--- src/rtl/scan_sequencer.sv ---
// scan_sequencer: steps a 3-bit slot code through eight slots for a 3-to-8
// decoder. Each unmasked slot is held for DWELL cycles. Masked slots are
// skipped, and start/stop control when the scan runs.
//
// state | meaning
// ------+----------------------------------------------------------------
// IDLE  | not scanning; code holds the last slot driven, active low
// RUN   | driving slot idx; on the slot's last cycle, advance or stop
// DRAIN | stop seen mid-slot; finish the current slot, then go to IDLE
module scan_sequencer #(
    parameter int DWELL = 4
) (
    input  logic       clk,
    input  logic       rst_n,
    input  logic       start,
    input  logic       stop,
    input  logic [7:0] skip_mask,
    output logic       a,
    output logic       b,
    output logic       c,
    output logic       active,
    output logic       slot_done,
    output logic       frame_done
);

    localparam int CW = (DWELL > 1) ? $clog2(DWELL) : 1;
    localparam logic [CW-1:0] CNT_LAST = CW'(DWELL - 1);

    typedef enum logic [1:0] {
        IDLE,
        RUN,
        DRAIN
    } state_t;

    state_t        state;
    logic [2:0]    idx;
    logic [CW-1:0] cnt;

    logic [2:0] nxt_idx;
    logic [2:0] low_idx;
    logic       nxt_ok;
    logic       low_ok;
    logic       last;

    // Returns {found, slot}. The slot is the first unmasked slot in
    // base, base+1, ... taken modulo 8.
    function automatic logic [3:0] find_free(input logic [7:0] mask,
                                             input logic [2:0] base);
        logic [3:0] r;
        logic [2:0] cand;
        r = 4'b0000;
        // Walk the slots in descending order so the nearest one is written last.
        for (int j = 7; j >= 0; j--) begin
            cand = base + 3'(j);
            if (!mask[cand]) begin
                r = {1'b1, cand};
            end
        end
        return r;
    endfunction

    // Slot search from the current slot, slot search from zero, and the
    // last-cycle-of-dwell flag.
    always_comb begin
        {nxt_ok, nxt_idx} = find_free(skip_mask, idx + 3'd1);
        {low_ok, low_idx} = find_free(skip_mask, 3'd0);
        last              = (cnt == CNT_LAST);
    end

    // Outputs are decoded from registers only. The exception is frame_done,
    // which checks the live mask to see whether the scan wraps.
    assign {a, b, c}  = idx;
    assign active     = (state != IDLE);
    assign slot_done  = active && last;
    assign frame_done = slot_done && (!nxt_ok || (nxt_idx <= idx));

    // Sequencer FSM: slot selection, dwell counting and stop handling.
    always_ff @(posedge clk or negedge rst_n) begin
        if (!rst_n) begin
            state <= IDLE;
            idx   <= 3'd0;
            cnt   <= '0;
        end else begin
            case (state)
                IDLE: begin
                    if (start && !stop && low_ok) begin
                        state <= RUN;
                        idx   <= low_idx;
                        cnt   <= '0;
                    end
                end
                RUN: begin
                    if (last) begin
                        cnt <= '0;
                        if (stop || !nxt_ok) begin
                            state <= IDLE;
                        end else begin
                            idx <= nxt_idx;
                        end
                    end else begin
                        cnt <= cnt + CW'(1);
                        if (stop) begin
                            state <= DRAIN;
                        end
                    end
                end
                DRAIN: begin
                    if (last) begin
                        cnt   <= '0;
                        state <= IDLE;
                    end else begin
                        cnt <= cnt + CW'(1);
                    end
                end
                default: begin
                    state <= IDLE;
                    cnt   <= '0;
                end
            endcase
        end
    end

endmodule

--- config.mk ---
export PLATFORM = asap7
export DESIGN_NAME = scan_sequencer
export DESIGN_NICKNAME = d
export VERILOG_FILES = /design/src/rtl/scan_sequencer.sv
export SDC_FILE = /design/constraint.sdc
export NUM_CORES = 1
export LEC_CHECK = 0
export BUFFER_PORTS_ARGS = -buffer_cell BUFx2_ASAP7_75t_R
export CORE_MARGIN = 1.5
export CORE_UTILIZATION = 40
export CORNER = TC
export CTS_CLUSTER_SIZE = 10
export DETAILED_ROUTE_END_ITERATION = 8
export PLACE_DENSITY = 0.6
export SETUP_SLACK_MARGIN = 50.0
export SYNTH_ARGS = -nofsm -noshare
export SYNTH_HDL_FRONTEND = slang
export SYNTH_SLANG_ARGS = --single-unit
--- constraint.sdc ---
# times in ps, capacitances in fF
create_clock -name clk -period 550 [get_ports clk]
set_input_delay 55 -clock clk [delete_from_list [all_inputs] [get_ports clk]]
set_output_delay 55 -clock clk [all_outputs]
set_load 5 [all_outputs]
==> results of run 1 <==
## cells in the mapped netlist
cell         instances  area share (%)
XOR2x2               2             1.5
AOI22x1              1            0.69
BUFx6f               3             2.1
OA211x2             22              12
AND5x1               1            0.55
OA31x2               1             1.0
AOI211x1             1            0.83
OA33x2               1            0.69
OA21x2              13             6.3
AO32x1               4             2.2
AND2x2              11             4.5
XNOR2x1              1            0.83
AND3x1               8             3.3
BUFx2                6             2.1
OR4x1                2            0.96
AO22x1               2             1.2
NAND2x1             19             7.8
OR2x2                8             3.3
XNOR2x2              4             3.0
DFFASRHQNx1          7              13
INVx1               14             2.9
AND4x1               3             1.4
OR3x2                2            0.96
AO221x1              2             1.4
NOR2x1               8             3.3
AOI21x1              8             4.4
NOR3x1               1            0.76
AND2x4               1            0.69
AO21x1              15             6.2
TIEHIx1              1            0.21
OR3x1                8             3.3
OR5x1                1            0.55
NAND2x2              1            0.69
INVx2                2            0.55
BUFx12f              1             1.2
OAI21x1              7             3.9
## kinds of logic after synthesis
logic type      Yosys count
buf+inv                  26
simple gates             74
other cells               1
flops                     7
compound gates           77
xor+xnor                  7
## registers in the layout, summed over array words and instances (netlist names)
register / flops
cnt: 2
idx: 3
state: 2
## cell usage in the layout (no fill, tap or decap), types with 8 or more instances in the layout
master,Yosys,routed
BUFx3,0,15
INVx1,14,14
NAND2x1,19,17
OR2x2,8,8
AND3x1,8,8
NOR2x1,8,8
OA211x2,22,22
AO21x1,15,15
AOI21x1,8,8
OA21x2,13,13
AND2x2,11,11
OR3x1,8,8
BUFx2,6,20
## path summary, 6_finish.rpt
path,from,endpoint,depth (start not counted)
max reg2reg,idx[0],idx[1],12
max in group asynchronous,rst_n,idx[0],1
min reg2reg,cnt[1],cnt[1],2
min,rst_n,cnt[0],1
min in group clk,start,state[0],2
max,idx[0],frame_done,11
## final cells by class
type / instances / area share (%)
clock buffer: 4 / 1.13
inverter: 16 / 2.82
multi-input combinational: 158 / 64.9
sequential: 7 / 10.3
tap: 52 / 5.88
tie: 7 / 1.19
timing repair buffer: 38 / 13.8
## per-layer routing
layer	routed length, µm	global-route usage, %	up-vias
M7	0	0	-
M6	0	0	0
M5	7	0.923	0
M4	53	1.12	10
M3	231	10.2	134
M2	202	13.7	1079
M1	-	-	770
## critical path: cells and delay by family (launching register included)
kind,cells,cell delay [ps]
and+or+nand+nor,3,77
buffers and inverters,3,80
AOI/OAI and AO/OA,5,175
DFF,1,70
## per-stage QoR
step                      instance area, µm²  util [%]  std cells  worst slack [ps]
after floorplan                         21.4         -        198               126
after detailed placement                23.6      46.6        263              52.0
final                                   25.8      50.8        282              53.6
after global routing                    25.8      50.8        282              44.4
after global placement                  23.6      46.6        263              55.0
after CTS                               24.9      49.0        277              51.3
## what timing repair did
item                       4_1_cts  5_1_grt
setup endpoints to repair        1        1
hold endpoints to repair         0        0
resized for setup                1        9
setup buffers                    9        4
gates cloned                     1        1
pin swaps                        2       13
==> results.py, run 1 <==
metrics = {
    "critical_path": {
        "path_common_cell": "OA211x2",
        "cp.arrival_ps": 441,
        "cp_max_fo": 7,
        "cp_cell_sequence": "BUFx6f > BUFx4 > OA211x2 > AO21x1 > OR4x1 > OA211x2 > OA211x2 > OR2x2 > OA33x2 > NAND2x2 > BUFx6f",
        "end_kind": "output port",
        "worst_path_max_delay_cell": "DFFASRHQNx1",
        "cp-start-kind": "flip-flop",
        "required_ps": 495,
        "reg2reg_setup_slack_ps": 166,
        "slowest_delay_ps": 70,
        "crit_type": "flip-flop to output port",
    },
    "floorplan": {
        "initial_utilization_pct": 41.7,
        "coreArea_um2": 50.8,
        "core.rowCount": 26,
        "die_w_um": 10.3,
        "pin_count": 18,
        "die_h_um": 10.3,
        "die_area_um2": 106,
    },
    "logic_synthesis": {
        "synthSimpleGateAreaFrac_pct": 32.2,
        "synth_compound_area_share_pct": 40.9,
        "syn_avg_cell_area_um2": 0.110,
        "synth_area_um2": 21.2,
        "synthXorXnorAreaFrac_pct": 5.37,
        "ys_ff_latch": 7,
        "yosysWarningCount": 1,
        "synth_comb_area_leader": "compound AO/OA/AOI/OAI gates",
        "ys_seq_area_share_pct": 12.5,
        "ys_types": 36,
        "syn_inst": 192,
        "synthAdderAreaFrac_pct": 0,
    },
    "place": {
        "portBuffers": 17,
        "routabilityCongestion": 0.532,
        "dpl.hpwl_um": 398,
    },
    "finish": {
        "fillCellCount": 300,
        "multi_input_area_um2": 16.7,
        "drive_gt1_share_pct": 48.7,
        "synthToLayoutAreaGrowth_pct": 21.8,
        "n_antenna_cell": 0,
        "fin_nets": 243,
        "seqCellArea_um2": 2.65,
    },
    "clocking": {
        "htree_levels": 1,
        "clk_pin_slew_ps": 15,
        "clockBufferDepth": 2,
        "insertion_delay_ps": 37,
        "cts_tree": "built",
        "cts_made_buffers": 3,
        "clock_sinks": 7,
        "holdBufCountCts": 0,
        "clock-root-buffer": "BUFx2",
    },
    "timing": {
        "finClkSkew_ps": 1.72,
        "hold-worst-slack_ps": 12.7,
        "finalCriticalPeriod_ps": 496,
        "fmax_ghz": 2.01,
        "tns_ps": 0,
        "rsz0062_at_grt": "yes",
        "setup_viol": 0,
        "tightest_slew_ps": 54.3,
        "report.final.slew_viol_count": 0,
        "timing.final.crit_share_pct": 90.3,
        "slew_headroom_pct": 83.0,
        "hold_viol": 0,
    },
    "route": {
        "viasPerCell": 7.07,
        "wl_per_cell_um": 1.76,
        "first_pass_iters": 2,
        "final_antenna_net_count": 0,
        "drt-initial-drc-count": 43,
        "num_vias": 1993,
        "wl_um": 495,
        "drc_errors": 0,
    },
    "flow_run": {
        "cap_violations": 0,
    },
    "outcome": {
        "status": "completed",
    },
    "global_route": {
        "grt_max_degree": 16,
        "grt_overflow_total": 0,
        "grt_pass1_wl_um": 777,
        "grt_use_total_pct": 5.39,
        "grt_pass1_vias": 1653,
    },
    "hold_path": {
        "min_path_type": "primary input to async pin",
    },
}
Power of run 1 is not shown: default switching activity piles up to over one toggle a cycle in this logic, so the estimate is an artifact.
==> inputs of run 2 (changes only) <==
- PLACE_DENSITY: 0.6 -> 0.59
==> run 2 against run 1 <==
Against the previous run:
- die area did not move
- register-to-register slack worse by 11 ps
- count of clock-buffer cells in the layout unchanged
- worst hold slack worse by 1.6 ps
- sequential share of layout area is 0.32 points lower
- final cell count up 1.8%
- sequential cell count did not move
- via count down 2.4%
- clock skew grew 0.38 ps
- first-iteration DRC count decreased by 28%
- critical path type unchanged
==> results.py, run 2 (synthesized netlist as in run 1, its figures left out) <==
metrics = {
    "outcome": {
        "status": "completed",
    },
    "flow_run": {
        "cap_violations": 0,
    },
    "timing": {
        "hold_viol": 0,
        "finClkSkew_ps": 2.09,
        "setup_viol": 0,
        "slew_headroom_pct": 83.1,
        "fmax_ghz": 2.03,
        "tightest_slew_ps": 54.0,
        "finalCriticalPeriod_ps": 492,
        "report.final.slew_viol_count": 0,
        "fin_ws_ps": 58.3,
        "timing.final.crit_share_pct": 89.4,
        "tns_ps": 0,
        "rsz0062_at_grt": "yes",
    },
    "route": {
        "drc_errors": 0,
        "wl_um": 505,
        "wl_per_cell_um": 1.76,
        "first_pass_iters": 4,
        "viasPerCell": 6.78,
        "num_vias": 1945,
        "drt-initial-drc-count": 31,
        "final_antenna_net_count": 0,
    },
    "clocking": {
        "clockBufferDepth": 2,
        "clk_pin_slew_ps": 16,
        "clock_sinks": 7,
        "cts_made_buffers": 3,
        "holdBufCountCts": 0,
        "clock-root-buffer": "BUFx2",
        "insertion_delay_ps": 38,
        "cts_tree": "built",
        "htree_levels": 1,
    },
    "finish": {
        "synthToLayoutAreaGrowth_pct": 25.7,
        "drive_gt1_share_pct": 49.8,
        "top_regs": "idx x3, cnt x2, state x2",
        "fillCellCount": 294,
        "largest_register_ffs": 3,
        "fin_nets": 248,
        "final_cells": 287,
        "mostFrequentLayoutCells": "22 x OA211x2, 20 x BUFx2, 17 x NAND2x1, 15 x AO21x1, 15 x BUFx3",
        "design_area_um2": 26.6,
        "largest_register": "idx",
        "n_antenna_cell": 0,
        "final_common_cell": "OA211x2",
    },
    "floorplan": {
        "initial_utilization_pct": 41.7,
        "die_h_um": 10.3,
        "die_area_um2": 106,
        "pin_count": 18,
        "core.rowCount": 26,
        "coreArea_um2": 50.8,
        "die_w_um": 10.3,
    },
    "place": {
        "routabilityCongestion": 0.537,
        "dp_cells": 260,
        "dpl.hpwl_um": 394,
        "post-place-ws_ps": 69.4,
        "portBuffers": 17,
        "placed_area_um2": 23.4,
    },
    "critical_path": {
        "setup.worst_path.start": "idx[1]",
        "reg2reg_depth": 13,
        "r2r-start": "idx[0]",
        "cp.arrival_ps": 437,
        "required_ps": 495,
        "crit_type": "flip-flop to output port",
        "end_kind": "output port",
        "cp_max_fo": 4,
        "reg2reg_setup_slack_ps": 155,
        "crit_path_end": "frame_done",
        "r2r_end": "idx[1]",
        "cp-start-kind": "flip-flop",
    },
    "global_route": {
        "grt_use_total_pct": 5.29,
        "grt_pass1_wl_um": 756,
        "grt_max_degree": 37,
        "grt_overflow_total": 0,
        "grt_pass1_vias": 1672,
    },
    "hold_path": {
        "min_path_type": "primary input to async pin",
    },
}
run 2: cell count changes in the layout (fill, tap and decap cells not counted), sizes merged:
cell / change
BUF: +5
run 2: how the worst min path moves through the flow:
stage	slack [ps]	start	end
after CTS	11	rst_n	idx[2]
after global routing	11	rst_n	idx[2]
final	11	rst_n	idx[2]
after global placement	54	rst_n	cnt[1]
after detailed placement	54	rst_n	idx[0]
after floorplan	34	rst_n	cnt[0]
run 2: metrics by stage:
stage               hold WS, ps  util (%)
floorplan                  33.8         -
global placement           54.4      46.0
detailed placement         54.4      46.0
CTS                        11.4      49.5
global route               11.0      52.4
finish                     11.1      52.4
run 2: repair_timing:
item / in CTS / in global routing
setup buffers: 12 / 8
gates cloned: 0 / 3
resized for setup: 6 / 12
endpoints found under the hold margin: 0 / 0
endpoints found under the setup margin: 1 / 1
pin swaps: 10 / 13
run 2: metal layers:
metal	GRT usage, %	wire length [µm]
M2	12.6	192
M3	10.4	253
M5	1.54	12
M4	0.967	47
M7	0	0
M6	0	0
run 2: area by class of cell:
class | count | area (µm²) | share of cell area, %
Tie cell | 7 | 0.306 | 1.15
Inverter | 16 | 0.744 | 2.79
Clock buffer | 4 | 0.292 | 1.10
Multi-Input combinational cell | 158 | 16.8 | 63.2
Tap cell | 52 | 1.52 | 5.70
Timing Repair Buffer | 43 | 4.29 | 16.1
Sequential cell | 7 | 2.65 | 9.97
run 2: critical path, cell delays in order (launching register included):
cell and delay [ps]:
DFFASRHQNx1 78, BUFx6f 30, BUFx6f 17, OA211x2 40, OR3x2 40, AND2x4 22, OR4x1 39, AO32x1 35
OR3x1 28, AO221x1 34, NAND2x2 16, BUFx6f 20
Power of run 2 is left out for the same reason.
==> inputs of run 3 (changes only) <==
- CORE_UTILIZATION: 40 -> 50
- PLACE_DENSITY: 0.59 -> 0.7
- SKIP_LAST_GASP: not set -> 1
==> run 3 against run 2 <==
Against the previous run:
- core utilization increased by 11 points
- die area decreased by 14%
- wire length increased by 1.6%
- non-clock buffer count decreased by 4
- final cell count decreased by 3.5%
- first-iteration DRC count increased to 3.1 times the previous value
- via count increased by 4.7%
- sequential share of layout area increased by 0.39 points
- clock skew decreased by 0.34 ps
- register-to-register slack improved by 3 ps
- fmax decreased by 2.3%
- worst hold slack improved by 1.0 ps
- critical path type unchanged
==> results.py, run 3 (synthesized netlist as in run 1, its figures left out) <==
metrics = {
    "flow_run": {
        "cap_violations": 0,
    },
    "floorplan": {
        "die_area_um2": 90.4,
        "initial_utilization_pct": 52.6,
        "coreArea_um2": 40.2,
        "pin_count": 18,
        "core.rowCount": 23,
        "die_h_um": 9.51,
        "die_w_um": 9.51,
    },
    "outcome": {
        "status": "completed",
    },
    "global_route": {
        "grt_pass1_vias": 1768,
        "grt_pass1_wl_um": 838,
        "grt_max_degree": 19,
        "grt_overflow_total": 0,
        "grt_use_total_pct": 7.06,
    },
    "clocking": {
        "clock_sinks": 7,
        "clockBufferDepth": 2,
        "clock-root-buffer": "BUFx2",
        "clk_pin_slew_ps": 16,
        "insertion_delay_ps": 38,
        "htree_levels": 1,
        "cts_made_buffers": 3,
        "cts_tree": "built",
    },
    "finish": {
        "mostFrequentLayoutCells": "22 x OA211x2, 20 x BUFx2, 18 x NAND2x1, 17 x BUFx3, 15 x AO21x1",
        "fin_nets": 244,
        "top_regs": "idx x3, cnt x2, state x2",
        "largest_register_ffs": 3,
        "fillCellCount": 223,
        "final_common_cell": "OA211x2",
        "largest_register": "idx",
        "synthToLayoutAreaGrowth_pct": 21.0,
        "n_antenna_cell": 0,
        "drive_gt1_share_pct": 48.5,
    },
    "timing": {
        "hold_viol": 0,
        "tns_ps": 0,
        "report.final.slew_viol_count": 0,
        "finClkSkew_ps": 1.75,
        "fin_ws_ps": 46.7,
        "finalCriticalPeriod_ps": 503,
        "tightest_slew_ps": 52.2,
        "timing.final.crit_share_pct": 91.5,
        "fmax_ghz": 1.99,
        "slew_headroom_pct": 83.7,
        "rsz0062_at_grt": "yes",
        "setup_viol": 0,
    },
    "route": {
        "num_vias": 2037,
        "final_antenna_net_count": 0,
        "drt-initial-drc-count": 95,
        "wl_per_cell_um": 1.85,
        "first_pass_iters": 2,
        "wl_um": 513,
        "drc_errors": 0,
        "viasPerCell": 7.35,
    },
    "place": {
        "routabilityCongestion": 0.517,
        "post-place-ws_ps": 62.2,
        "dpl.hpwl_um": 391,
        "portBuffers": 17,
    },
    "critical_path": {
        "required_ps": 495,
        "cp-start-kind": "flip-flop",
        "end_kind": "output port",
        "cp.arrival_ps": 448,
        "cp_max_fo": 8,
        "crit_type": "flip-flop to output port",
        "reg2reg_setup_slack_ps": 158,
    },
    "hold_path": {
        "min_path_type": "primary input to async pin",
    },
}
## run 3: cell count changes in the layout (fill, tap and decap cells not counted)
| cell | change |
|---|---|
| BUFx4 | +1 |
| BUFx6f | -9 |
| NAND2x1 | +1 |
| NAND2x2 | -1 |
| BUFx4f | +1 |
| OR2x2 | +1 |
| INVx3 | -1 |
| BUFx12f | +1 |
| INVx2 | +1 |
| OR2x6 | -1 |
| BUFx3 | +2 |
## run 3: worst paths after layout
kind / depth (start not counted) / to / startpoint
worst min-delay path: 1 / idx[0] / rst_n
min in group clk: 2 / state[0] / start
max in group asynchronous: 1 / idx[1] / rst_n
worst min register to register: 2 / cnt[1] / cnt[1]
worst max-delay path: 12 / frame_done / idx[0]
worst max register to register: 12 / idx[1] / idx[0]
## run 3: repair_timing
action / in CTS / in global routing
setup buffers: 14 / 3
hold buffers: 0 / 0
resized for setup: 7 / 1
setup endpoints to repair: 1 / 1
pin swaps: 6 / 6
cloned: 2 / 0
## run 3: layer usage
metal / routed length, µm / track usage, % / vias up
M7: 0 / 0 / -
M6: 0 / 0 / 0
M5: 11 / 1.42 / 0
M4: 58 / 1.41 / 13
M3: 259 / 14.7 / 143
M2: 183 / 16.4 / 1109
M1: - / - / 772
## run 3: worst max-delay path: stages, from the launching register on
cell and delay [ps]:
DFFASRHQNx1 68, BUFx10 30, BUFx12f 19, NAND2x2 9
OA211x2 41, OA21x2 30, OR4x1 37, OA211x2 35
OA211x2 36, OR2x2 25, OA33x2 42, NAND2x2 15
BUFx6f 20
## run 3: per-stage QoR
stage | cells | hold slack, ps | instance area, µm² | util, %
2_1_floorplan | 198 | 33.8 | 21.4 | -
3_3_place_gp | 254 | 54.8 | 23.2 | 57.7
3_5_place_dp | 254 | 55.0 | 23.2 | 57.7
4_1_cts | 274 | 12.1 | 25.3 | 62.9
5_1_grt | 277 | 11.7 | 25.6 | 63.7
6_report | 277 | 12.1 | 25.6 | 63.7
## run 3: area by class of cell
| type | count | area, µm² | area share (%) |
|---|---|---|---|
| repair buffers | 39 | 3.63 | 14.2 |
| multi-input cells | 158 | 16.7 | 65.1 |
| tie cells | 7 | 0.306 | 1.19 |
| inverters | 16 | 0.729 | 2.84 |
| flip-flops and latches | 7 | 2.65 | 10.4 |
| clock buffers | 4 | 0.292 | 1.14 |
| well taps | 46 | 1.34 | 5.23 |
Power of run 3 is left out for the same reason.
